This design was run with modified .lib files in place of the original ASAP7 PDK's. Gate delays, capacitances and power were changed (see the excerpt below), so these are not the results of the original ASAP7. The PDK's .lef, .gds and wire RC files are unchanged.

--- config.mk ---
export PLATFORM = asap7
export DESIGN_NAME = frame_mode_sched
export DESIGN_NICKNAME = d
export VERILOG_FILES = /design/src/rtl/frame_mode_sched_pkg.sv /design/src/rtl/frame_luma_stat.sv /design/src/rtl/frame_mode_sched.sv
export SDC_FILE = /design/constraint.sdc
export NUM_CORES = 1
export LEC_CHECK = 0
export ABC_AREA = 1
export BUFFER_PORTS_ARGS = -buffer_cell BUFx3_ASAP7_75t_R
export CORE_ASPECT_RATIO = 1.25
export CORE_MARGIN = 2
export CORE_UTILIZATION = 45
export CORNER = TC
export CTS_CLUSTER_SIZE = 30
export DETAILED_ROUTE_END_ITERATION = 12
export PLACE_DENSITY = 0.68
export SLEW_MARGIN = 40
export SYNTH_ARGS = -nofsm -noshare
export SYNTH_HDL_FRONTEND = slang
export SYNTH_SLANG_ARGS = --single-unit
export TC_NLDM_LIB_FILES = /design/modified/asap7sc7p5t_AO_RVT_TT_nldm_211120.lib /design/modified/asap7sc7p5t_INVBUF_RVT_TT_nldm_220122.lib /design/modified/asap7sc7p5t_OA_RVT_TT_nldm_211120.lib /design/modified/asap7sc7p5t_SIMPLE_RVT_TT_nldm_211120.lib /design/modified/asap7sc7p5t_SEQ_RVT_TT_nldm_220123.lib
--- constraint.sdc ---
# times in ps, capacitances in fF
create_clock -name vin_clk_i -period 305 [get_ports vin_clk_i]
set_clock_uncertainty 20 [all_clocks]
set_input_delay 15.25 -clock vin_clk_i [delete_from_list [all_inputs] [get_ports vin_clk_i]]
set_output_delay 15.25 -clock vin_clk_i [all_outputs]
set_load 1 [all_outputs]
--- src/rtl/frame_mode_sched_pkg.sv ---
//==============================================================================
// Module   : frame_mode_sched_pkg
// Brief    : Shared types for the frame-synchronous mode scheduler: mode
//            encodings, FSM states, status-LED bit positions and LED packing.
// Revision : 1.0 - initial release
//==============================================================================
`default_nettype none

package frame_mode_sched_pkg;

   typedef logic [1:0] mode_t;

   localparam mode_t DIRECT    = 2'b00;
   localparam mode_t INV       = 2'b01;
   localparam mode_t BLK_DARK  = 2'b10;
   localparam mode_t BLK_LIGHT = 2'b11;

   typedef enum logic [1:0] {
      WAIT_VS = 2'd0,
      ACTIVE  = 2'd1,
      NOSIG   = 2'd2
   } state_t;

   localparam int LED_BLK  = 0;
   localparam int LED_RSVD = 1;
   localparam int LED_STAT = 2;
   localparam int LED_INV  = 3;

   // Status LEDs: invert bit, block bit, status lamp; reserved bit is always off
   function automatic logic [3:0] led_pack(input mode_t mode, input logic stat);
      logic [3:0] led;
      led           = 4'b0000;
      led[LED_INV]  = mode[0];
      led[LED_BLK]  = mode[1];
      led[LED_STAT] = stat;
      led[LED_RSVD] = 1'b0;
      return led;
   endfunction

endpackage

`default_nettype wire

--- src/rtl/frame_luma_stat.sv ---
//==============================================================================
// Module   : frame_luma_stat
// Brief    : Per-frame gray-level accumulator; flags a frame as bright when its
//            mean gray exceeds BRIGHT_TH. Only built with FRAME_MODE_AUTO_EN.
// Revision : 1.0 - initial release
//==============================================================================
`default_nettype none

`ifdef FRAME_MODE_AUTO_EN
module frame_luma_stat #(
   parameter int BRIGHT_TH = 5
) (
   input  logic       clk,
   input  logic       rst_n,
   input  logic       de,
   input  logic [2:0] gray,
   input  logic       frame_end,
   output logic       bright
);

   logic [23:0] sum;
   logic [21:0] count;

   // mean > TH  <=>  sum > TH*count, avoiding a divider
   assign bright = ({2'b00, sum} > (26'(BRIGHT_TH) * {4'b0000, count}));

   // Accumulate active pixels; restart at every frame boundary
   always_ff @(posedge clk or negedge rst_n) begin
      if (!rst_n) begin
         sum   <= '0;
         count <= '0;
      end else if (frame_end) begin
         sum   <= '0;
         count <= '0;
      end else if (de) begin
         sum   <= sum + {21'd0, gray};
         count <= count + 22'd1;
      end
   end

endmodule
`endif

`default_nettype wire

--- src/rtl/frame_mode_sched.sv ---
//==============================================================================
// Module   : frame_mode_sched
// Brief    : Collects inversion-mode requests and commits them only on vsync
//            rising edges; a watchdog drops into NOSIG (immediate commits) when
//            vsync disappears. Optional auto-invert under FRAME_MODE_AUTO_EN.
// Revision : 1.0 - initial release
//==============================================================================
`default_nettype none

module frame_mode_sched
   import frame_mode_sched_pkg::*;
#(
   parameter int    TIMEOUT     = 2_500_000,
   parameter mode_t RESET_MODE  = BLK_DARK,
   parameter int    AUTO_FRAMES = 8,
   parameter int    BRIGHT_TH   = 5
) (
   input  logic       vin_clk_i,
   input  logic       rst_n,
   input  logic       vs_i,
   input  logic       de_i,
   input  logic [2:0] gray_i,
   input  logic       req_blk_i,
   input  logic       req_inv_i,
   input  logic       hold_direct_i,
   input  logic       auto_en_i,
   output logic [1:0] mode_o,
   output logic       commit_o,
   output logic       nosig_o,
   output logic [3:0] led_o
);

   localparam logic [31:0] WD_MAX = 32'(TIMEOUT - 1);

   state_t      state;
   logic        vs_q;
   logic        vs_rise;
   logic [1:0]  req;
   logic [1:0]  pending;
   mode_t       base;
   logic        hold_q;
   logic [31:0] wd_cnt;
   logic        auto_flip;
   logic        auto_next;
   mode_t       base_next;
   mode_t       mode_next;

   assign vs_rise = vs_i & ~vs_q;
   assign req     = {req_blk_i, req_inv_i};

`ifdef FRAME_MODE_AUTO_EN
   logic       bright;
   logic       auto_state;
   logic [3:0] streak;
   logic [4:0] streak_inc;

   frame_luma_stat #(
      .BRIGHT_TH (BRIGHT_TH)
   ) u_luma_stat (
      .clk       (vin_clk_i),
      .rst_n     (rst_n),
      .de        (de_i),
      .gray      (gray_i),
      .frame_end (vs_rise),
      .bright    (bright)
   );

   assign streak_inc = {1'b0, streak} + 5'd1;
   assign auto_flip  = vs_rise & auto_en_i & (bright != auto_state) &
                       (streak_inc == 5'(AUTO_FRAMES));
   assign auto_next  = auto_state ^ auto_flip;

   // Count consecutive frames disagreeing with the auto state; toggle on a full streak
   always_ff @(posedge vin_clk_i or negedge rst_n) begin
      if (!rst_n) begin
         streak     <= '0;
         auto_state <= 1'b0;
      end else if (vs_rise) begin
         if (!auto_en_i || (bright == auto_state)) begin
            streak <= '0;
         end else if (auto_flip) begin
            streak     <= '0;
            auto_state <= ~auto_state;
         end else begin
            streak <= streak_inc[3:0];
         end
      end
   end
`else
   logic unused_auto;
   assign unused_auto = (^{auto_en_i, de_i, gray_i}) ^ (AUTO_FRAMES > 0) ^ (BRIGHT_TH > 0);
   assign auto_flip   = 1'b0;
   assign auto_next   = 1'b0;
`endif

   // Candidate base folds in same-cycle requests; hold overrides to DIRECT
   always_comb begin
      base_next = base ^ pending ^ req ^ {1'b0, auto_flip};
      mode_next = hold_direct_i ? DIRECT : base_next;
   end

   // Frame-synchronous commit FSM with vsync watchdog; all outputs registered
   always_ff @(posedge vin_clk_i or negedge rst_n) begin
      if (!rst_n) begin
         state    <= WAIT_VS;
         vs_q     <= 1'b0;
         pending  <= 2'b00;
         base     <= RESET_MODE;
         hold_q   <= 1'b0;
         wd_cnt   <= '0;
         mode_o   <= RESET_MODE;
         commit_o <= 1'b0;
         nosig_o  <= 1'b0;
         led_o    <= led_pack(RESET_MODE, 1'b0);
      end else begin
         vs_q     <= vs_i;
         commit_o <= 1'b0;
         if (vs_rise) begin
            state    <= ACTIVE;
            base     <= base_next;
            pending  <= 2'b00;
            hold_q   <= hold_direct_i;
            wd_cnt   <= '0;
            mode_o   <= mode_next;
            commit_o <= 1'b1;
            nosig_o  <= 1'b0;
            led_o    <= led_pack(mode_next, auto_next);
         end else begin
            case (state)
               NOSIG: begin
                  // No frame timing to wait for: apply every change at once
                  base     <= base_next;
                  pending  <= 2'b00;
                  hold_q   <= hold_direct_i;
                  mode_o   <= mode_next;
                  commit_o <= (base_next != base) || (hold_direct_i != hold_q);
                  led_o    <= led_pack(mode_next, 1'b1);
               end
               default: begin
                  pending <= pending ^ req;
                  if (wd_cnt == WD_MAX) begin
                     if (state == ACTIVE) begin
                        state   <= NOSIG;
                        nosig_o <= 1'b1;
                        led_o   <= led_pack(mode_o, 1'b1);
                     end
                  end else begin
                     wd_cnt <= wd_cnt + 32'd1;
                  end
               end
            endcase
         end
      end
   end

endmodule

`default_nettype wire

--- asap7_excerpts/config.mk ---
# Some lines of asap7/config.mk
# The design's config.mk overrides what is set with ?=.
export DONT_USE_CELLS          = *x1p*_ASAP7* *xp*_ASAP7*
export DONT_USE_CELLS          += SDF* ICG*
export PLACE_DENSITY ?= 0.60
export MIN_ROUTING_LAYER       ?= M2
export MIN_CLK_ROUTING_LAYER   ?= M4
export MAX_ROUTING_LAYER       ?= M7
--- asap7_excerpts/tech.lef ---
# Some lines of asap7/lef/asap7_tech_1x_201209.lef
LAYER M2
  TYPE ROUTING ;
  DIRECTION HORIZONTAL ;
  WIDTH 0.018 ;
  PITCH 0.045 0.036 ;
END M2
LAYER M3
  TYPE ROUTING ;
  DIRECTION VERTICAL ;
  PITCH 0.036 ;
  WIDTH 0.018 ;
END M3
LAYER M4
  TYPE ROUTING ;
  DIRECTION HORIZONTAL ;
  PITCH 0.048 ;
  WIDTH 0.024 ;
END M4
LAYER M5
  TYPE ROUTING ;
  DIRECTION VERTICAL ;
  PITCH 0.048 ;
  WIDTH 0.024 ;
END M5
LAYER M6
  TYPE ROUTING ;
  DIRECTION HORIZONTAL ;
  PITCH 0.064 ;
  WIDTH 0.032 ;
END M6
LAYER M7
  TYPE ROUTING ;
  DIRECTION VERTICAL ;
  PITCH 0.064 ;
  WIDTH 0.032 ;
  TYPE ROUTING ;
  DIRECTION VERTICAL ;
END M7
# Some lines of asap7/lef/asap7sc7p5t_28_R_1x_220121a.lef
SITE asap7sc7p5t
  CLASS CORE ;
  SIZE 0.054 BY 0.270 ;
END asap7sc7p5t
--- asap7_excerpts/setRC.tcl ---
# Some lines of asap7/setRC.tcl
# kohm/um and fF/um, for estimates until the routed wires are extracted.
set_layer_rc -layer M2 -resistance 4.62311E-02 -capacitance 1.84542E-01
set_layer_rc -layer M3 -resistance 3.63251E-02 -capacitance 1.53955E-01
set_layer_rc -layer M4 -resistance 2.03083E-02 -capacitance 1.89434E-01
set_layer_rc -layer M5 -resistance 1.93005E-02 -capacitance 1.71593E-01
set_layer_rc -layer M6 -resistance 1.18619E-02 -capacitance 1.76146E-01
set_layer_rc -layer M7 -resistance 1.25311E-02 -capacitance 1.47030E-01
set_wire_rc -signal -resistance 3.23151E-02 -capacitance 1.73323E-01
set_wire_rc -clock -resistance 5.13971E-02 -capacitance 1.44549E-01
--- asap7_excerpts/modified/cells.lib ---
/* Modified .lib (not the original ASAP7 values) */
/* Excerpt of the modified library that the flow read. It holds, for a selection of cell families,
   the type with the most instances after synthesis of run 1. Some cells of the worst setup path
   after synthesis of run 1 are included. Delay tables are given for some arcs of that path, cut to
   the rows and columns near its slews and loads. The other tables are samples, cut to their first
   index points. Units and nominal conditions, the same in each file, are given once. Everything
   else is left out. */
/* /design/modified/asap7sc7p5t_AO_RVT_TT_nldm_211120.lib (modified) */
library (asap7sc7p5t_AO_RVT_TT_nldm_211120) {
  delay_model : table_lookup;
  capacitive_load_unit (1,ff);
  leakage_power_unit : "1pW";
  time_unit : "1ps";
  voltage_unit : "1V";
  input_threshold_pct_fall : 50;
  input_threshold_pct_rise : 50;
  nom_voltage : 0.7;
  output_threshold_pct_fall : 50;
  output_threshold_pct_rise : 50;
  slew_lower_threshold_pct_fall : 10;
  slew_lower_threshold_pct_rise : 10;
  slew_upper_threshold_pct_fall : 90;
  slew_upper_threshold_pct_rise : 90;
  lu_table_template (delay_template_7x7_x1) {
    variable_1 : input_net_transition;
    variable_2 : total_output_net_capacitance;
  }
  cell (AO21x2_ASAP7_75t_R) {
    area : 0.10206;
    pin (Y) {
      direction : output;
      function : "(A1 * A2) + (B)";
      timing () {
        related_pin : "A1";
        timing_sense : positive_unate;
        timing_type : combinational;
        cell_fall (delay_template_7x7_x1) {
          index_1 ("5, 10, 20");
          index_2 ("1.44, 2.88");
          values ( \
            "18.9438, 21.6693", \
            "20.0395, 22.7511", \
            "22.6064, 25.315" \
          );
        }
      }
    }
    pin (A1) {
      direction : input;
      capacitance : 0.400564;
      rise_capacitance : 0.400564;
      fall_capacitance : 0.395112;
    }
    pin (A2) {
      direction : input;
      capacitance : 0.411696;
      rise_capacitance : 0.411696;
      fall_capacitance : 0.411407;
    }
    pin (B) {
      direction : input;
      capacitance : 0.412161;
      rise_capacitance : 0.406948;
      fall_capacitance : 0.412161;
    }
  }
  cell (AOI21x1_ASAP7_75t_R) {
    area : 0.11664;
    leakage_power () {
      value : 195.517;
    }
    pin (Y) {
      direction : output;
      function : "(!A1 * !B) + (!A2 * !B)";
    }
    pin (A1) {
      direction : input;
      capacitance : 0.801014;
      rise_capacitance : 0.791158;
      fall_capacitance : 0.801014;
    }
    pin (A2) {
      direction : input;
      capacitance : 0.693568;
      rise_capacitance : 0.693568;
      fall_capacitance : 0.692975;
    }
    pin (B) {
      direction : input;
      capacitance : 0.816746;
      rise_capacitance : 0.816746;
      fall_capacitance : 0.815328;
    }
  }
}
/* /design/modified/asap7sc7p5t_INVBUF_RVT_TT_nldm_220122.lib (modified) */
library (asap7sc7p5t_INVBUF_RVT_TT_nldm_211120) {
  lu_table_template (delay_template_7x7_x1) {
    variable_1 : input_net_transition;
    variable_2 : total_output_net_capacitance;
  }
  cell (BUFx12f_ASAP7_75t_R) {
    area : 0.26244;
    pin (Y) {
      direction : output;
      function : "A";
      timing () {
        related_pin : "A";
        timing_sense : positive_unate;
        timing_type : combinational;
        cell_fall (delay_template_7x7_x1) {
          index_1 ("10, 20, 40");
          index_2 ("5.76, 11.52, 23.04");
          values ( \
            "17.2153, 19.4639, 23.223", \
            "20.5414, 22.7817, 26.5148", \
            "26.2094, 28.5237, 32.3599" \
          );
        }
      }
    }
    pin (A) {
      direction : input;
      capacitance : 1.96802;
      rise_capacitance : 1.96802;
      fall_capacitance : 1.96678;
    }
  }
  cell (BUFx2_ASAP7_75t_R) {
    area : 0.0729;
    leakage_power () {
      value : 203.275;
    }
    pin (Y) {
      direction : output;
      function : "A";
    }
    pin (A) {
      direction : input;
      capacitance : 0.448794;
      rise_capacitance : 0.448794;
      fall_capacitance : 0.448753;
    }
  }
  cell (INVx1_ASAP7_75t_R) {
    area : 0.04374;
    leakage_power () {
      value : 55.2515;
    }
    pin (Y) {
      direction : output;
      function : "!A";
      timing () {
        related_pin : "A";
        timing_sense : negative_unate;
        timing_type : combinational;
        cell_rise (delay_template_7x7_x1) {
          index_1 ("5, 10");
          index_2 ("0.72, 1.44, 2.88");
          values ( \
            "4.62779, 6.59364, 10.4356", \
            "5.82857, 7.78265, 11.5996" \
          );
        }
      }
    }
    pin (A) {
      direction : input;
      capacitance : 0.650924;
      rise_capacitance : 0.650924;
      fall_capacitance : 0.650629;
    }
  }
}
/* /design/modified/asap7sc7p5t_OA_RVT_TT_nldm_211120.lib (modified) */
library (asap7sc7p5t_OA_RVT_TT_nldm_211120) {
  lu_table_template (delay_template_7x7_x1) {
    variable_1 : input_net_transition;
    variable_2 : total_output_net_capacitance;
  }
  cell (OAI21x1_ASAP7_75t_R) {
    area : 0.11664;
    leakage_power () {
      value : 176.507;
    }
    pin (Y) {
      direction : output;
      function : "(!A1 * !A2) + (!B)";
      timing () {
        related_pin : "A1";
        timing_sense : negative_unate;
        timing_type : combinational;
        cell_fall (delay_template_7x7_x1) {
          index_1 ("10, 20");
          index_2 ("2.88, 5.76");
          values ( \
            "11.3603, 17.5462", \
            "13.11, 19.3763" \
          );
        }
      }
    }
    pin (A1) {
      direction : input;
      capacitance : 1.1569;
      rise_capacitance : 1.1569;
      fall_capacitance : 1.14093;
    }
    pin (A2) {
      direction : input;
      capacitance : 0.990597;
      rise_capacitance : 0.990597;
      fall_capacitance : 0.990519;
    }
    pin (B) {
      direction : input;
      capacitance : 1.30072;
      rise_capacitance : 1.29849;
      fall_capacitance : 1.30072;
    }
  }
}
/* /design/modified/asap7sc7p5t_SIMPLE_RVT_TT_nldm_211120.lib (modified) */
library (asap7sc7p5t_SIMPLE_RVT_TT_nldm_211120) {
  lu_table_template (delay_template_7x7_x1) {
    variable_1 : input_net_transition;
    variable_2 : total_output_net_capacitance;
  }
  power_lut_template (power_template_7x7_x1) {
    variable_1 : input_transition_time;
    variable_2 : total_output_net_capacitance;
  }
  cell (AND2x2_ASAP7_75t_R) {
    area : 0.08748;
    leakage_power () {
      value : 215.692;
    }
    pin (Y) {
      direction : output;
      function : "(A * B)";
      timing () {
        related_pin : "A";
        timing_sense : positive_unate;
        timing_type : combinational;
        cell_rise (delay_template_7x7_x1) {
          index_1 ("5, 10");
          index_2 ("1.44, 2.88");
          values ( \
            "16.6784, 19.7538", \
            "17.718, 20.7842" \
          );
        }
      }
    }
    pin (A) {
      direction : input;
      capacitance : 0.492993;
      rise_capacitance : 0.492993;
      fall_capacitance : 0.479505;
    }
    pin (B) {
      direction : input;
      capacitance : 0.536848;
      rise_capacitance : 0.536546;
      fall_capacitance : 0.536848;
    }
  }
  cell (NAND2x1_ASAP7_75t_R) {
    area : 0.08748;
    leakage_power () {
      value : 115.869;
    }
    pin (Y) {
      direction : output;
      function : "(!A) + (!B)";
      internal_power () {
        related_pin : "B";
        rise_power (power_template_7x7_x1) {
          index_1 ("5, 10, 20");
          index_2 ("0.72, 1.44, 2.88");
          values ( \
            "0.33156, 0.34475, 0.355432", \
            "0.318517, 0.32885, 0.340803", \
            "0.305613, 0.313475, 0.325386" \
          );
        }
      }
    }
    pin (A) {
      direction : input;
      capacitance : 0.821852;
      rise_capacitance : 0.821852;
      fall_capacitance : 0.791796;
    }
    pin (B) {
      direction : input;
      capacitance : 0.821975;
      rise_capacitance : 0.82074;
      fall_capacitance : 0.821975;
    }
  }
  cell (NAND2x2_ASAP7_75t_R) {
    area : 0.1458;
    pin (Y) {
      direction : output;
      function : "(!A) + (!B)";
      timing () {
        related_pin : "A";
        timing_sense : negative_unate;
        timing_type : combinational;
        cell_rise (delay_template_7x7_x1) {
          index_1 ("5, 10, 20");
          index_2 ("1.44, 2.88, 5.76");
          values ( \
            "9.89568, 12.8103, 18.2971", \
            "11.5214, 14.3964, 20.0544", \
            "15.0203, 17.9424, 23.5545" \
          );
        }
      }
    }
    pin (A) {
      direction : input;
      capacitance : 1.5953;
      rise_capacitance : 1.5953;
      fall_capacitance : 1.53346;
    }
    pin (B) {
      direction : input;
      capacitance : 1.6928;
      rise_capacitance : 1.69166;
      fall_capacitance : 1.6928;
    }
  }
  cell (NOR2x1_ASAP7_75t_R) {
    area : 0.08748;
    leakage_power () {
      value : 126.377;
    }
    pin (Y) {
      direction : output;
      function : "(!A * !B)";
      internal_power () {
        related_pin : "B";
        rise_power (power_template_7x7_x1) {
          index_1 ("5, 10");
          index_2 ("0.72, 1.44, 2.88");
          values ( \
            "0.266855, 0.272085, 0.275843", \
            "0.258394, 0.266442, 0.268674" \
          );
        }
      }
    }
    pin (A) {
      direction : input;
      capacitance : 0.851156;
      rise_capacitance : 0.819182;
      fall_capacitance : 0.851156;
    }
    pin (B) {
      direction : input;
      capacitance : 0.864603;
      rise_capacitance : 0.864603;
      fall_capacitance : 0.862503;
    }
  }
  cell (NOR2x2_ASAP7_75t_R) {
    area : 0.1458;
    pin (Y) {
      direction : output;
      function : "(!A * !B)";
      timing () {
        related_pin : "A";
        timing_sense : negative_unate;
        timing_type : combinational;
        cell_fall (delay_template_7x7_x1) {
          index_1 ("10, 20, 40");
          index_2 ("1.44, 2.88, 5.76");
          values ( \
            "10.7611, 13.2931, 18.2559", \
            "13.9941, 16.9188, 21.9034", \
            "18.5946, 22.5676, 28.8336" \
          );
        }
      }
      timing () {
        related_pin : "B";
        timing_sense : negative_unate;
        timing_type : combinational;
        cell_rise (delay_template_7x7_x1) {
          index_1 ("5, 10, 20");
          index_2 ("1.44, 2.88");
          values ( \
            "8.59627, 11.5882", \
            "10.1877, 13.2596", \
            "12.801, 16.4903" \
          );
        }
      }
    }
    pin (A) {
      direction : input;
      capacitance : 1.64117;
      rise_capacitance : 1.58324;
      fall_capacitance : 1.64117;
    }
    pin (B) {
      direction : input;
      capacitance : 1.74321;
      rise_capacitance : 1.74321;
      fall_capacitance : 1.73699;
    }
  }
  cell (OR2x2_ASAP7_75t_R) {
    area : 0.08748;
    leakage_power () {
      value : 286.855;
    }
    pin (Y) {
      direction : output;
      function : "(A) + (B)";
      timing () {
        related_pin : "A";
        timing_sense : positive_unate;
        timing_type : combinational;
        cell_rise (delay_template_7x7_x1) {
          index_1 ("5, 10");
          index_2 ("1.44, 2.88, 5.76");
          values ( \
            "17.1949, 20.3303, 25.939", \
            "18.8344, 21.9846, 27.596" \
          );
        }
      }
    }
    pin (A) {
      direction : input;
      capacitance : 0.511784;
      rise_capacitance : 0.500413;
      fall_capacitance : 0.511784;
    }
    pin (B) {
      direction : input;
      capacitance : 0.525972;
      rise_capacitance : 0.525972;
      fall_capacitance : 0.524755;
    }
  }
  cell (TIEHIx1_ASAP7_75t_R) {
    area : 0.04374;
    leakage_power () {
      value : 1.94657;
    }
    pin (H) {
      direction : output;
      function : "1";
    }
  }
  cell (XOR2x2_ASAP7_75t_R) {
    area : 0.16038;
    leakage_power () {
      value : 418.766;
    }
    pin (Y) {
      direction : output;
      function : "(A * !B) + (!A * B)";
      timing () {
        related_pin : "A";
        timing_sense : positive_unate;
        timing_type : combinational;
        when : "!B";
        cell_rise (delay_template_7x7_x1) {
          index_1 ("5, 10");
          index_2 ("1.44, 2.88, 5.76");
          values ( \
            "16.1261, 18.861, 23.5482", \
            "16.9706, 19.7037, 24.3908" \
          );
        }
      }
    }
    pin (A) {
      direction : input;
      capacitance : 0.663003;
      rise_capacitance : 0.604186;
      fall_capacitance : 0.663003;
    }
    pin (B) {
      direction : input;
      capacitance : 0.699862;
      rise_capacitance : 0.699862;
      fall_capacitance : 0.694323;
    }
  }
}
/* /design/modified/asap7sc7p5t_SEQ_RVT_TT_nldm_220123.lib (modified) */
library (asap7sc7p5t_SEQ_RVT_TT_nldm_220123) {
  lu_table_template (delay_template_7x7) {
    variable_1 : input_net_transition;
    variable_2 : total_output_net_capacitance;
  }
  power_lut_template (passive_power_template_7x1) {
    variable_1 : input_transition_time;
  }
  cell (DFFASRHQNx1_ASAP7_75t_R) {
    area : 0.37908;
    leakage_power () {
      value : 565.568;
    }
    pin (QN) {
      direction : output;
      function : "IQN";
      timing () {
        related_pin : "CLK";
        timing_sense : non_unate;
        timing_type : rising_edge;
        cell_rise (delay_template_7x7) {
          index_1 ("5, 10, 20");
          index_2 ("1.44, 2.88, 5.76");
          values ( \
            "36.7072, 42.251, 51.4207", \
            "37.8271, 43.3748, 52.545", \
            "40.0194, 45.561, 54.7281" \
          );
        }
      }
    }
    pin (CLK) {
      direction : input;
      capacitance : 0.444383;
      rise_capacitance : 0.444383;
      fall_capacitance : 0.442652;
      internal_power () {
        when : "(!D * !RESETN * !SETN * !QN)";
        rise_power (passive_power_template_7x1) {
          index_1 ("5, 10, 20");
          values ( \
            "0.320417, 0.31693, 0.311074" \
          );
        }
      }
    }
    pin (D) {
      direction : input;
      capacitance : 0.539212;
      rise_capacitance : 0.539212;
      fall_capacitance : 0.536405;
    }
    pin (RESETN) {
      direction : input;
      capacitance : 0.710198;
      rise_capacitance : 0.710198;
      fall_capacitance : 0.707831;
    }
    pin (SETN) {
      direction : input;
      capacitance : 1.03627;
      rise_capacitance : 1.03415;
      fall_capacitance : 1.03627;
    }
    ff (IQN,IQNN) {
      clear : "!SETN";
      clocked_on : "CLK";
      next_state : "!D";
      preset : "!RESETN";
    }
  }
}
(results with the modified .lib)
# After elaboration in Yosys (flattened, before gate mapping)
# Cells that the tools add are included.
# totals
ff_bits,48
out_inout_bits,8
mem_bits_ro,0
elab_cells,58
latch_bits,0
mem_bits_rw,0
inputBits,11
memories,0
# op_classes
n_reduce_logical,9
multipliers,0
mux,26
shift,0
add_sub_neg,1
bitwise,5
n_eq_ne,7
div_mod_pow,0
magnitude_cmp,0
# op_table
operator,n
$mux W32,3
$add A32 B1 Y32 const B,1
$eq A32 B22 Y1 const B,1
$mux W2,11
$mux W4,4
$mux W1,8
$reduce_bool A2 Y1,3
$reduce_bool A3 Y1,2
$xor A2 B2 Y2,3
$ne A2 B2 Y1 const B,2
$reduce_and A2 Y1,2
$reduce_and A3 Y1,1
$eq A2 B1 Y1 const B,1
$eq A2 B2 Y1 const B,1
$ne A2 B2 Y1,1
$and A1 B1 Y1,1
$logic_or A1 B1 Y1,1
$ne A1 B1 Y1,1
$not A1 Y1,1

# Longest topological paths before layout
# Gate-level depths: netlist of run 1.
# logic_depth
word_depth,6
ltp_mapped,12
depth_no_buf,9

# Worst setup path before layout of run 1
# No wires, ideal clock.
# synth_path
path_kind,reg-to-reg
from,register wd_cnt[0]
to,register wd_cnt[0]
required_time_ps,272.4
t_arrival_ps,194.2
setup_ps,12.6
synth_period_minus_slack_ps,226.8
stages_incl_launch_ff,10
path_slack_ps,78.2
cell_sequence,DFFASRHQNx1 NOR2x2 NAND2x2 NOR2x2 NAND2x2 OAI21x1 BUFx12f BUFx12f AO21x2 NOR2x2
# synth_via
elab_chain_len,4
word_cells_on_any_way,7
# synth_lines
item,line_no,rtl
start: declaration,frame_mode_sched.sv:42,logic [31:0] wd_cnt;
start signal: assignment,frame_mode_sched.sv:148,wd_cnt <= wd_cnt + 32'd1;
$add A32 B1 Y32,frame_mode_sched.sv:148,
$mux W32,frame_mode_sched.sv:141,if (wd_cnt == WD_MAX) begin
$mux W32,frame_mode_sched.sv:129,case (state)
$mux W32,frame_mode_sched.sv:118,if (vs_rise) begin
# Several ways; a longest one is shown, not always the timed one. The select of a mux whose other input is x is not followed.
# A chain may end at the register's enable or synchronous reset.

# Worst setup path in the final report of run 1
# layout_path
from,register wd_cnt[0]
to,register wd_cnt[21]
# The elaborated chain is that of the path after synthesis.

# Cells and area after synthesis of run 1, for the excerpt's cell types
# synth_cell_usage
lib_cell,n,area_um2
INVx1,49,2.143
DFFASRHQNx1,46,17.438
NOR2x1,46,4.024
NAND2x1,45,3.937
AND2x2,31,2.712
OAI21x1,22,2.566
NOR2x2,20,2.916
AOI21x1,15,1.750
BUFx2,8,0.583
NAND2x2,7,1.021
XOR2x2,6,0.962
BUFx12f,4,1.050
OR2x2,2,0.175
AO21x2,1,0.102
TIEHIx1,1,0.044
types not in the excerpt (16),85,9.594
total,388,51.015

# Cell delays on the worst setup path before layout of run 1
# No wires, ideal clock.
# synth_path_start
path_kind,reg-to-reg
launch_clock_arrival_ps,0.0
# synth_path_arcs
lib_cell,arc,edge_in_out,input_slew_ps,fanout,load_fF,cell_delay_ps
DFFASRHQNx1,CLK to QN,rise to rise,0.0,3,2.81,40.9
NOR2x2,A to Y,rise to fall,25.2,3,2.83,18.3
NAND2x2,A to Y,fall to rise,19.0,5,4.48,20.7
NOR2x2,A to Y,rise to fall,26.7,1,1.53,15.7
NAND2x2,A to Y,fall to rise,15.3,2,2.31,15.1
OAI21x1,A1 to Y,rise to fall,17.4,2,3.22,13.4
BUFx12f,A to Y,fall to fall,19.3,10,11.71,22.6
BUFx12f,A to Y,fall to fall,11.8,10,8.38,18.8
AO21x2,A1 to Y,fall to fall,9.7,1,1.74,20.5
NOR2x2,B to Y,fall to rise,9.7,1,0.54,8.2
# synth_path_end
t_arrival_ps,194.2
required_time_ps,272.4
path_slack_ps,78.2

(results with the modified .lib)
==> impl_metrics.prom, run 1 <==
# TYPE chip_impl_metric gauge
chip_impl_metric{name="nets",unit=""} 472
chip_impl_metric{name="report.final.setup_viol",unit=""} 0
chip_impl_metric{name="chip_height",unit="µm"} 15.9
chip_impl_metric{name="postSynthAreaPerCell",unit="µm²"} 0.131
chip_impl_info{name="path_class",value="register to register"} 1
chip_impl_metric{name="cts_hold_buffers",unit=""} 22
chip_impl_metric{name="worstRegToRegCells",unit=""} 9
chip_impl_metric{name="post_synth_num_cell_types",unit=""} 31
chip_impl_metric{name="irDropWorstVdd",unit="mV"} 3.69
chip_impl_info{name="run_status",value="finished, final reports clean"} 1
chip_impl_metric{name="worst-endpoint-required",unit="ps"} 328
chip_impl_metric{name="period_needed",unit="ps"} 268
chip_impl_metric{name="finalSetupTns",unit="ps"} 0
chip_impl_metric{name="num_antenna_cells",unit=""} 0
chip_impl_metric{name="fmax",unit="MHz"} 3730
chip_impl_metric{name="slew_headroom",unit=""} 0.670
chip_impl_metric{name="effective_utilization_at_floorplan",unit=""} 0.465
chip_impl_metric{name="fp-row-count",unit=""} 43
chip_impl_info{name="holdCritPathClass",value="primary input to register"} 1
chip_impl_metric{name="htree_num_levels",unit=""} 2
chip_impl_info{name="timing.critical_path.from",value="wd_cnt[0]"} 1
chip_impl_metric{name="synthesis.instances",unit=""} 388
chip_impl_metric{name="finalCoreUtilization",unit=""} 0.522
chip_impl_info{name="end_of_the_critical_path",value="wd_cnt[21]"} 1
chip_impl_metric{name="gp_congestion",unit=""} 0.556
chip_impl_metric{name="first_global_vias",unit=""} 3054
chip_impl_metric{name="rrSetupSlack",unit="ps"} 37
chip_impl_metric{name="ant_nets",unit=""} 0
chip_impl_metric{name="layout.cell_area.non_filler",unit="µm²"} 57.3
chip_impl_metric{name="period_share",unit=""} 0.879
chip_impl_metric{name="synth_seq_area_share",unit=""} 0.342
chip_impl_metric{name="gr-total-overflow",unit=""} 0
chip_impl_metric{name="drt-wirelength-per-cell",unit="µm"} 1.56
chip_impl_metric{name="post_detailed_placement_half_perimeter_wirelength",unit="µm"} 646
chip_impl_metric{name="drt_iter0_drc",unit=""} 49
chip_impl_metric{name="area_growth_syn_to_layout",unit="%"} 12.3
chip_impl_metric{name="routed_wirelength",unit="µm"} 855
chip_impl_metric{name="power.density_cell_area",unit="nW/µm²"} 7200
chip_impl_metric{name="dieWidth",unit="µm"} 13.5
chip_impl_metric{name="yosysWarnings",unit=""} 1
chip_impl_metric{name="cts.path.max_buffers",unit=""} 2
chip_impl_metric{name="cp.arrival",unit="ps"} 291
chip_impl_metric{name="grt_pass1_wl",unit="mm"} 1.44
chip_impl_metric{name="cts.sinks",unit=""} 46
chip_impl_metric{name="final-hold-violation-count",unit=""} 0
chip_impl_metric{name="synth.cell_area",unit="µm²"} 51.0
chip_impl_metric{name="crit_path_max_fanout",unit=""} 23
chip_impl_info{name="start_kind",value="register"} 1
chip_impl_metric{name="max_cap_viol_count",unit=""} 0
chip_impl_info{name="worstSetupEndpointType",value="register"} 1
chip_impl_metric{name="tightestPinTransition",unit="ps"} 106
chip_impl_info{name="cts-root-buf",value="BUFx4"} 1
chip_impl_metric{name="post_cts.repair.setup_buffers",unit=""} 0
chip_impl_metric{name="post_cts_resize_count",unit=""} 0
chip_impl_metric{name="post_synthesis_sequential_element_count",unit=""} 46
chip_impl_metric{name="route.vias.total",unit=""} 3164
chip_impl_metric{name="cts-buffers-inserted",unit=""} 5
chip_impl_metric{name="cell_depth_of_the_worst_min_delay_path",unit=""} 5
chip_impl_info{name="r2r_end",value="wd_cnt[21]"} 1
chip_impl_metric{name="ioPinCount",unit=""} 19
chip_impl_metric{name="core-area",unit="µm²"} 110
chip_impl_metric{name="number_of_port_buffers",unit=""} 12
chip_impl_info{name="tritoncts",value="built"} 1
chip_impl_metric{name="clkSlewWorstSetupHoldPaths",unit="ps"} 27
chip_impl_metric{name="total_leakage_power",unit="nW"} 66.4
chip_impl_metric{name="detail_route.first_pass.iterations",unit=""} 4
chip_impl_metric{name="drt_via_density",unit=""} 5.77
chip_impl_info{name="rsz0062_at_grt",value="false"} 1
chip_impl_metric{name="post_route_drc",unit=""} 0
chip_impl_metric{name="worstSkewPairLatency",unit="ps"} 56
chip_impl_metric{name="floorplan.die_area",unit="µm²"} 215
chip_impl_metric{name="slew_violations",unit=""} 0
chip_impl_metric{name="track_usage",unit=""} 0.0514
chip_impl_metric{name="grt_max_degree",unit=""} 44
chip_impl_metric{name="proportion_of_layout_cells_with_a_drive_suffix_above_1",unit=""} 0.323
chip_impl_metric{name="placed_cell_area",unit="µm²"} 54.4
chip_impl_info{name="regToRegStartpoint",value="wd_cnt[0]"} 1
-- routing by layer --
| metal | global-route usage | wire length, µm |
|---|---|---|
| M4 | 0.0104 | 36 |
| M5 | 0.0125 | 14 |
| M7 | 0 | 0 |
| M2 | 0.106 | 317 |
| M3 | 0.117 | 487 |
| M6 | 0 | 0 |
-- report_power, final --
group          switching [W]  internal, W  leakage, nW
clock              0.0000582    0.0000620         1.18
combinational      0.0000465    0.0000722         51.6
sequential        0.00000826     0.000165         13.6
-- worst min-delay path by stage --
| stage | start | end | slack [ps] |
|---|---|---|---|
| 4_1_cts | vs_i | vs_q | 7 |
| 5_1_grt | vs_i | vs_q | 8 |
| 3_5_place_dp | vs_i | vs_q | 4 |
| 2_1_floorplan | rst_n | base[1] | -22 |
| 3_3_place_gp | vs_i | vs_q | 4 |
| 6_report | vs_i | vs_q | 10 |
-- synth_stat cells --
| cell | count | area [µm²] |
|---|---|---|
| INVx2 | 3 | 0.175 |
| BUFx12f | 4 | 1.05 |
| NAND2x2 | 7 | 1.02 |
| NOR2x2 | 20 | 2.92 |
| BUFx6f | 5 | 0.729 |
| AOI211x1 | 2 | 0.350 |
| AND2x4 | 6 | 0.875 |
| DFFASRHQNx1 | 46 | 17.4 |
| AO21x1 | 13 | 1.14 |
| BUFx2 | 8 | 0.583 |
| AO22x1 | 1 | 0.131 |
| XOR2x2 | 6 | 0.962 |
| NOR2x1 | 46 | 4.02 |
| AND3x1 | 15 | 1.31 |
| NOR3x2 | 1 | 0.292 |
| TIELOx1 | 1 | 0.0437 |
| AOI21x1 | 15 | 1.75 |
| NAND3x1 | 8 | 1.28 |
| BUFx3 | 2 | 0.175 |
| AOI22x1 | 1 | 0.146 |
| AND2x2 | 31 | 2.71 |
| OR2x2 | 2 | 0.175 |
| TIEHIx1 | 1 | 0.0437 |
| NOR3x1 | 3 | 0.481 |
| OR2x4 | 1 | 0.117 |
| AO21x2 | 1 | 0.102 |
| INVx1 | 49 | 2.14 |
| OAI21x1 | 22 | 2.57 |
| OA21x2 | 22 | 2.25 |
| NAND2x1 | 45 | 3.94 |
| AND3x2 | 1 | 0.102 |
-- flip-flops by register name, indices dropped and copies added, names as in the netlist --
signal,count
base,2
led_o,3
state,1
wd_cnt,32
mode_o,2
vs_q,1
commit_o,1
pending,2
hold_q,1
nosig_o,1
-- layout make-up --
class,count,area [µm²]
Clock buffer,6,0.583
Clock inverter,2,0.160
Fill cell,578,52.4
Inverter,52,2.32
Multi-Input combinational cell,269,28.6
Sequential cell,46,17.4
Tap cell,86,2.51
Tie cell,47,2.06
Timing Repair Buffer,40,3.59
-- cells in the final DEF, fill, tap and decap left out, types with 5 or more instances in the layout --
master       instances
NOR2x1              46
AND2x2              31
BUFx2               23
TIEHIx1             46
AND3x1              15
OAI21x1             22
BUFx4                5
DFFASRHQNx1         46
NAND2x2              7
OA21x2              22
XOR2x2               6
AO21x1              13
AND2x4               6
NOR2x2              20
NAND3x1              8
INVx1               49
NAND2x1             45
AOI21x1             15
BUFx3               15
-- critical path, cell delays in order, from the launching register on --
cell and delay [ps]:
DFFASRHQNx1 48, NOR2x2 20, NAND2x2 22, NOR2x2 17, NAND2x2 16, OAI21x1 26, BUFx6f 36, OAI21x1 16
NAND2x1 13, NOR2x2 12
-- through the flow --
step	total power [W]	instances	worst slack (ps)	hold WS, ps
2_1_floorplan	0.000265	433	78.2	-22.1
3_3_place_gp	0.000279	516	42.1	3.72
3_5_place_dp	0.000280	516	41.0	3.66
4_1_cts	0.000412	546	38.8	6.77
5_1_grt	0.000426	548	23.8	8.13
6_report	0.000412	548	36.9	9.73
-- logic make-up (layout without fill, tap and decap cells) --
| logic type | after synthesis | count (layout) | synth area share |
|---|---|---|---|
| AOI/OAI and AO/OA | 77 | 77 | 0.165 |
| xor gates and xnor gates | 6 | 6 | 0.0189 |
| buffers and inverters | 71 | 100 | 0.0952 |
| DFF | 46 | 46 | 0.342 |
| other | 2 | 47 | 0.00171 |
| and+or+nand+nor | 186 | 186 | 0.377 |
Power figures use the tool's default switching activity.
==> run 2, diff against run 1 <==
--- a/config.mk
+++ b/config.mk
@@ -11,10 +11,10 @@
 export CORE_MARGIN = 2
 export CORE_UTILIZATION = 45
 export CORNER = TC
+export CTS_BUF_LIST = BUFx2_ASAP7_75t_R BUFx4_ASAP7_75t_R BUFx8_ASAP7_75t_R
 export CTS_CLUSTER_SIZE = 30
 export DETAILED_ROUTE_END_ITERATION = 12
 export PLACE_DENSITY = 0.68
-export SLEW_MARGIN = 40
 export SYNTH_ARGS = -nofsm -noshare
 export SYNTH_HDL_FRONTEND = slang
 export SYNTH_SLANG_ARGS = --single-unit
(results with the modified .lib)
==> impl_metrics.prom, run 2 (same netlist as run 1, synthesis figures left out) <==
# TYPE chip_impl_metric gauge
chip_impl_info{name="run_status",value="finished, final reports clean"} 1
chip_impl_metric{name="route.vias.total",unit=""} 3161
chip_impl_metric{name="power.density_cell_area",unit="nW/µm²"} 7220
chip_impl_info{name="regToRegStartpoint",value="wd_cnt[0]"} 1
chip_impl_metric{name="chip_height",unit="µm"} 15.9
chip_impl_metric{name="wl_m4",unit="µm"} 40
chip_impl_metric{name="worstRegToRegCells",unit=""} 9
chip_impl_metric{name="worstSkewPairLatency",unit="ps"} 56
chip_impl_metric{name="m2_usage",unit=""} 0.106
chip_impl_metric{name="crit_path_max_fanout",unit=""} 23
chip_impl_metric{name="cts.sinks",unit=""} 46
chip_impl_metric{name="routed-wl-m3",unit="µm"} 481
chip_impl_metric{name="seqCellArea",unit="µm²"} 17.4
chip_impl_metric{name="finalSetupTns",unit="ps"} 0
chip_impl_metric{name="dieWidth",unit="µm"} 13.5
chip_impl_info{name="cts-root-buf",value="BUFx4"} 1
chip_impl_metric{name="global_route.usage.m3",unit=""} 0.117
chip_impl_info{name="grt_most_used_layer",value="M3"} 1
chip_impl_metric{name="proportion_of_layout_cells_with_a_drive_suffix_above_1",unit=""} 0.320
chip_impl_metric{name="ant_nets",unit=""} 0
chip_impl_metric{name="global_route.usage.m4",unit=""} 0.0104
chip_impl_metric{name="fp-row-count",unit=""} 43
chip_impl_metric{name="detail_route.first_pass.iterations",unit=""} 4
chip_impl_info{name="start_kind",value="register"} 1
chip_impl_metric{name="cts-buffers-inserted",unit=""} 5
chip_impl_metric{name="post_cts_resize_count",unit=""} 0
chip_impl_metric{name="largest_register_ffs",unit=""} 32
chip_impl_metric{name="clkSlewWorstSetupHoldPaths",unit="ps"} 27
chip_impl_metric{name="slew_violations",unit=""} 0
chip_impl_metric{name="slew_headroom",unit=""} 0.424
chip_impl_metric{name="gr-total-overflow",unit=""} 0
chip_impl_metric{name="total_leakage_power",unit="nW"} 65.2
chip_impl_metric{name="post_detailed_placement_half_perimeter_wirelength",unit="µm"} 646
chip_impl_metric{name="grt_max_degree",unit=""} 44
chip_impl_metric{name="final-hold-violation-count",unit=""} 0
chip_impl_info{name="end_of_the_critical_path",value="wd_cnt[21]"} 1
chip_impl_metric{name="post_route_drc",unit=""} 0
chip_impl_metric{name="nets",unit=""} 470
chip_impl_metric{name="final.fill_count",unit=""} 581
chip_impl_metric{name="period_needed",unit="ps"} 270
chip_impl_metric{name="routed_wirelength",unit="µm"} 853
chip_impl_metric{name="fmax",unit="MHz"} 3700
chip_impl_metric{name="gp_congestion",unit=""} 0.556
chip_impl_info{name="path_class",value="register to register"} 1
chip_impl_info{name="largest-register",value="wd_cnt"} 1
chip_impl_metric{name="report.final.setup_viol",unit=""} 0
chip_impl_metric{name="htree_num_levels",unit=""} 2
chip_impl_info{name="most-common-layout-cells",value="49 x INVx1, 46 x NOR2x1, 46 x DFFASRHQNx1, 46 x TIEHIx1, 45 x NAND2x1"} 1
chip_impl_metric{name="effective_utilization_at_floorplan",unit=""} 0.465
chip_impl_metric{name="tightestPinTransition",unit="ps"} 184
chip_impl_metric{name="finalCoreUtilization",unit=""} 0.517
chip_impl_metric{name="period_share",unit=""} 0.886
chip_impl_metric{name="worst-endpoint-required",unit="ps"} 328
chip_impl_metric{name="cts.path.max_buffers",unit=""} 2
chip_impl_info{name="layout_commonest_cell",value="INVx1"} 1
chip_impl_metric{name="irDropWorstVdd",unit="mV"} 3.69
chip_impl_metric{name="rrSetupSlack",unit="ps"} 35
chip_impl_info{name="top_regs",value="wd_cnt: 32 flops, led_o: 3 flops"} 1
chip_impl_metric{name="cp.arrival",unit="ps"} 293
chip_impl_metric{name="core-area",unit="µm²"} 110
chip_impl_info{name="worstSetupEndpointType",value="register"} 1
chip_impl_metric{name="drt_iter0_drc",unit=""} 53
chip_impl_metric{name="grt_pass1_wl",unit="mm"} 1.44
chip_impl_info{name="min-delay-start",value="vs_i"} 1
chip_impl_metric{name="drt-wirelength-per-cell",unit="µm"} 1.56
chip_impl_info{name="tritoncts",value="built"} 1
chip_impl_info{name="r2r_end",value="wd_cnt[21]"} 1
chip_impl_metric{name="first_global_vias",unit=""} 3054
chip_impl_metric{name="num_antenna_cells",unit=""} 0
chip_impl_info{name="rsz0062_at_grt",value="false"} 1
chip_impl_metric{name="max_cap_viol_count",unit=""} 0
chip_impl_metric{name="number_of_port_buffers",unit=""} 12
chip_impl_metric{name="routedLengthm2",unit="µm"} 317
chip_impl_info{name="timing.critical_path.from",value="wd_cnt[0]"} 1
chip_impl_metric{name="track_usage",unit=""} 0.0514
chip_impl_metric{name="floorplan.die_area",unit="µm²"} 215
chip_impl_metric{name="drt_via_density",unit=""} 5.79
chip_impl_metric{name="ioPinCount",unit=""} 19
chip_impl_info{name="holdCritPathClass",value="primary input to register"} 1
chip_impl_metric{name="area_growth_syn_to_layout",unit="%"} 11.3
chip_impl_metric{name="multiInputGateArea",unit="µm²"} 28.6
-- run 2: cell count changes in the layout (fill, tap and decap cells not counted), sizes merged --
cell / change
BUF: -2
-- run 2: where the power goes --
part / switching (W) / leakage (nW) / total, W / internal (W)
Clock: 0.0000591 / 1.18 / 0.000121 / 0.0000620
Combinational: 0.0000461 / 50.4 / 0.000115 / 0.0000690
Sequential: 0.00000828 / 13.6 / 0.000173 / 0.000165
-- run 2: worst min-delay path by stage --
stage / cells past startpoint / end / slack [ps]
2_1_floorplan: 0 / base[1] / -22
3_3_place_gp: 1 / vs_q / 4
3_5_place_dp: 1 / vs_q / 4
4_1_cts: 5 / vs_q / 7
5_1_grt: 5 / vs_q / 8
6_report: 5 / vs_q / 9
-- run 2: metal layers --
metal / part of all wire / vias to the layer above
M1: - / 1293
M2: 0.37 / 1775
M3: 0.56 / 81
M4: 0.047 / 12
M5: 0.016 / 0
M6: 0 / 0
M7: 0 / -
-- run 2: stage by stage --
stage	cells	area [µm²]	hold slack (ps)	setup WS, ps	total power [W]
floorplan	433	53.0	-22.1	78.2	0.000265
global placement	516	54.4	3.72	42.1	0.000279
detailed placement	516	54.4	3.66	41.0	0.000280
CTS	546	56.8	6.77	38.8	0.000412
global route	546	56.8	8.13	23.8	0.000422
finish	546	56.8	9.00	34.9	0.000410
-- run 2: timing repair --
action | CTS | global route
hold buffers | 22 | 0
setup buffers | 0 | 0
hold endpoints to repair | 62 | 0
-- run 2: layout make-up --
class                   count  share of cell area
well taps                  86              0.0442
flip-flops and latches     46               0.307
clock inverters             2             0.00283
clock buffers               6              0.0103
tie cells                  47              0.0362
multi-input cells         269               0.504
inverters                  52              0.0408
repair buffers             38              0.0539
-- run 2: worst max-delay path, stage by stage (launching register included) --
cell and delay, ps:
DFFASRHQNx1 48, NOR2x2 20, NAND2x2 23, NOR2x2 17
NAND2x2 16, OAI21x1 25, BUFx6f 34, OAI21x1 16
NAND2x1 13, NOR2x2 12
==> run 3, diff against run 2 <==
==> constraint.sdc (replaced) <==
# times in ps, capacitances in fF
create_clock -name vin_clk_i -period 274 [get_ports vin_clk_i]
set_clock_uncertainty 20 [all_clocks]
set_input_delay 13.7 -clock vin_clk_i [delete_from_list [all_inputs] [get_ports vin_clk_i]]
set_output_delay 13.7 -clock vin_clk_i [all_outputs]
set_load 1 [all_outputs]
(results with the modified .lib)
==> impl_metrics.prom, run 3 (same netlist as run 1, synthesis figures left out) <==
# TYPE chip_impl_metric gauge
chip_impl_info{name="holdCritPathClass",value="primary input to register"} 1
chip_impl_info{name="path_delay_family",value="simple AND/OR/NAND/NOR gates"} 1
chip_impl_metric{name="cts.path.max_buffers",unit=""} 2
chip_impl_metric{name="nets",unit=""} 489
chip_impl_info{name="most-common-layout-cells",value="49 x INVx1, 46 x NOR2x1, 46 x DFFASRHQNx1, 46 x TIEHIx1, 45 x NAND2x1"} 1
chip_impl_metric{name="proportion_of_layout_cells_with_a_drive_suffix_above_1",unit=""} 0.345
chip_impl_metric{name="rrSetupSlack",unit="ps"} 13
chip_impl_metric{name="place_inst",unit=""} 535
chip_impl_metric{name="crit_path_max_fanout",unit=""} 10
chip_impl_metric{name="power.density_cell_area",unit="nW/µm²"} 7620
chip_impl_metric{name="layout.cell_area.non_filler",unit="µm²"} 58.4
chip_impl_metric{name="p_int",unit="W"} 0.000323
chip_impl_info{name="timing.critical_path.from",value="wd_cnt[0]"} 1
chip_impl_metric{name="ioPinCount",unit=""} 19
chip_impl_metric{name="dieWidth",unit="µm"} 13.5
chip_impl_info{name="end_of_the_critical_path",value="wd_cnt[21]"} 1
chip_impl_metric{name="ant_nets",unit=""} 0
chip_impl_metric{name="fp-row-count",unit=""} 43
chip_impl_metric{name="clkSlewWorstSetupHoldPaths",unit="ps"} 24
chip_impl_metric{name="finalCoreUtilization",unit=""} 0.532
chip_impl_metric{name="clock_power_share",unit=""} 0.276
chip_impl_metric{name="slew_violations",unit=""} 0
chip_impl_metric{name="track_usage",unit=""} 0.0523
chip_impl_info{name="crit_path_top_delay_cell",value="DFFASRHQNx1"} 1
chip_impl_metric{name="critical_path.n_buffers_inverters",unit=""} 1
chip_impl_info{name="r2r_end",value="wd_cnt[21]"} 1
chip_impl_metric{name="drt_via_density",unit=""} 5.71
chip_impl_info{name="worstSetupEndpointType",value="register"} 1
chip_impl_metric{name="final_critical_path_setup_slack",unit="ps"} 12.8
chip_impl_metric{name="worst-endpoint-required",unit="ps"} 296
chip_impl_metric{name="total_switching_power",unit="W"} 0.000122
chip_impl_metric{name="tightestPinTransition",unit="ps"} 179
chip_impl_metric{name="max_cap_viol_count",unit=""} 0
chip_impl_metric{name="core-area",unit="µm²"} 110
chip_impl_metric{name="effective_utilization_at_floorplan",unit=""} 0.465
chip_impl_info{name="regToRegStartpoint",value="wd_cnt[0]"} 1
chip_impl_metric{name="slew_headroom",unit=""} 0.441
chip_impl_metric{name="finalSetupTns",unit="ps"} 0
chip_impl_info{name="cts-root-buf",value="BUFx4"} 1
chip_impl_metric{name="post_cts.repair.setup_buffers",unit=""} 0
chip_impl_metric{name="route.vias.total",unit=""} 3222
chip_impl_metric{name="chip_height",unit="µm"} 15.9
chip_impl_metric{name="cp.arrival",unit="ps"} 283
chip_impl_metric{name="placed_cell_area",unit="µm²"} 56.1
chip_impl_info{name="crit_chain",value="NOR2x2, NAND2x2, NOR2x2, NAND2x2, OAI21x1, BUFx3, OAI21x1, NAND2x1, NOR2x2"} 1
chip_impl_metric{name="htree_num_levels",unit=""} 2
chip_impl_metric{name="period_needed",unit="ps"} 261
chip_impl_metric{name="sw_frac_of_total",unit=""} 0.273
chip_impl_metric{name="floorplan.die_area",unit="µm²"} 215
chip_impl_metric{name="drt-wirelength-per-cell",unit="µm"} 1.56
chip_impl_metric{name="report.final.setup_viol",unit=""} 0
chip_impl_info{name="path_class",value="register to register"} 1
chip_impl_metric{name="crit_cells",unit=""} 9
chip_impl_info{name="run_status",value="finished, final reports clean"} 1
chip_impl_metric{name="routed_wirelength",unit="µm"} 878
chip_impl_info{name="top_regs",value="wd_cnt: 32 flops, led_o: 3 flops"} 1
chip_impl_metric{name="grt_max_degree",unit=""} 44
chip_impl_metric{name="grt_pass1_wl",unit="mm"} 1.46
chip_impl_metric{name="cts-buffers-inserted",unit=""} 5
chip_impl_metric{name="worstRegToRegCells",unit=""} 9
chip_impl_metric{name="post_route_drc",unit=""} 0
chip_impl_metric{name="fmax",unit="MHz"} 3830
chip_impl_info{name="rsz0062_at_grt",value="false"} 1
chip_impl_metric{name="number_of_port_buffers",unit=""} 12
chip_impl_metric{name="period_share",unit=""} 0.953
chip_impl_metric{name="cts.sinks",unit=""} 46
chip_impl_info{name="largest-register",value="wd_cnt"} 1
chip_impl_metric{name="largest_register_ffs",unit=""} 32
chip_impl_metric{name="worstSkewPairLatency",unit="ps"} 53
chip_impl_metric{name="p_comb_frac",unit=""} 0.291
chip_impl_metric{name="post_detailed_placement_half_perimeter_wirelength",unit="µm"} 672
chip_impl_metric{name="drt_iter0_drc",unit=""} 52
chip_impl_metric{name="placement_setup_slack",unit="ps"} 14.1
chip_impl_info{name="start_kind",value="register"} 1
chip_impl_metric{name="irDropWorstVdd",unit="mV"} 3.76
chip_impl_metric{name="detail_route.first_pass.iterations",unit=""} 2
chip_impl_metric{name="cts_hold_buffers",unit=""} 22
chip_impl_metric{name="share_seq_of_total_power",unit=""} 0.433
chip_impl_metric{name="timing.critical_path.slowest_cell_delay",unit="ps"} 47
chip_impl_metric{name="first_global_vias",unit=""} 3128
chip_impl_metric{name="post_cts_resize_count",unit=""} 0
chip_impl_metric{name="final-hold-violation-count",unit=""} 0
chip_impl_metric{name="gr-total-overflow",unit=""} 0
chip_impl_metric{name="area_growth_syn_to_layout",unit="%"} 14.4
chip_impl_metric{name="final.fill_count",unit=""} 605
chip_impl_metric{name="num_antenna_cells",unit=""} 0
chip_impl_info{name="timing.critical_path.mode_cell",value="NOR2x2"} 1
chip_impl_metric{name="total_leakage_power",unit="nW"} 71.2
chip_impl_info{name="layout_commonest_cell",value="INVx1"} 1
chip_impl_metric{name="fin_cells",unit=""} 564
chip_impl_metric{name="gp_congestion",unit=""} 0.555
chip_impl_info{name="tritoncts",value="built"} 1
[run 3: worst register-to-register path, delay by kind of cell, from the launching register on]
family / cells / stage delay [ps]
flops: 1 / 47
simple gates: 6 / 101
buf+inv: 1 / 40
compound gates: 2 / 42
[run 3: how the worst min path moves through the flow]
stage	end	slack, ps	depth (start not counted)	from
after floorplan	base[1]	-24	0	rst_n
after global placement	vs_q	2	1	vs_i
after detailed placement	vs_q	2	1	vs_i
after CTS	vs_q	6	5	vs_i
after global routing	vs_q	7	5	vs_i
final	vs_q	8	5	vs_i
[run 3: layout make-up]
class	count	area [µm²]	area share
Clock buffer	5	0.510	0.00874
Clock inverter	2	0.117	0.00200
Inverter	52	2.32	0.0397
Tap cell	86	2.51	0.0430
Tie cell	47	2.06	0.0352
Timing Repair Buffer	57	4.78	0.0819
Sequential cell	46	17.4	0.299
Multi-Input combinational cell	269	28.6	0.491
[run 3: power groups by stage]
stage          logic [W]  registers [W]  clock network [W]
5_1_grt         0.000136       0.000193           0.000130
3_5_place_dp    0.000115       0.000198                  0
6_report        0.000129       0.000193           0.000123
3_3_place_gp    0.000114       0.000198                  0
4_1_cts         0.000130       0.000193           0.000126
2_1_floorplan  0.0000989       0.000196                  0
[run 3: layer usage]
metal | routed length (µm) | track usage | vias to the layer above
M2 | 331 | 0.108 | 1801
M7 | 0 | 0 | -
M6 | 0 | 0 | 0
M1 | - | - | 1330
M4 | 36 | 0.0102 | 12
M3 | 494 | 0.120 | 79
M5 | 16 | 0.0127 | 0
[run 3: per-stage QoR]
stage	total power [W]	hold WS (ps)
detailed placement	0.000313	2.18
floorplan	0.000295	-23.6
finish	0.000445	8.23
CTS	0.000449	6.15
global route	0.000460	6.52
global placement	0.000312	2.18
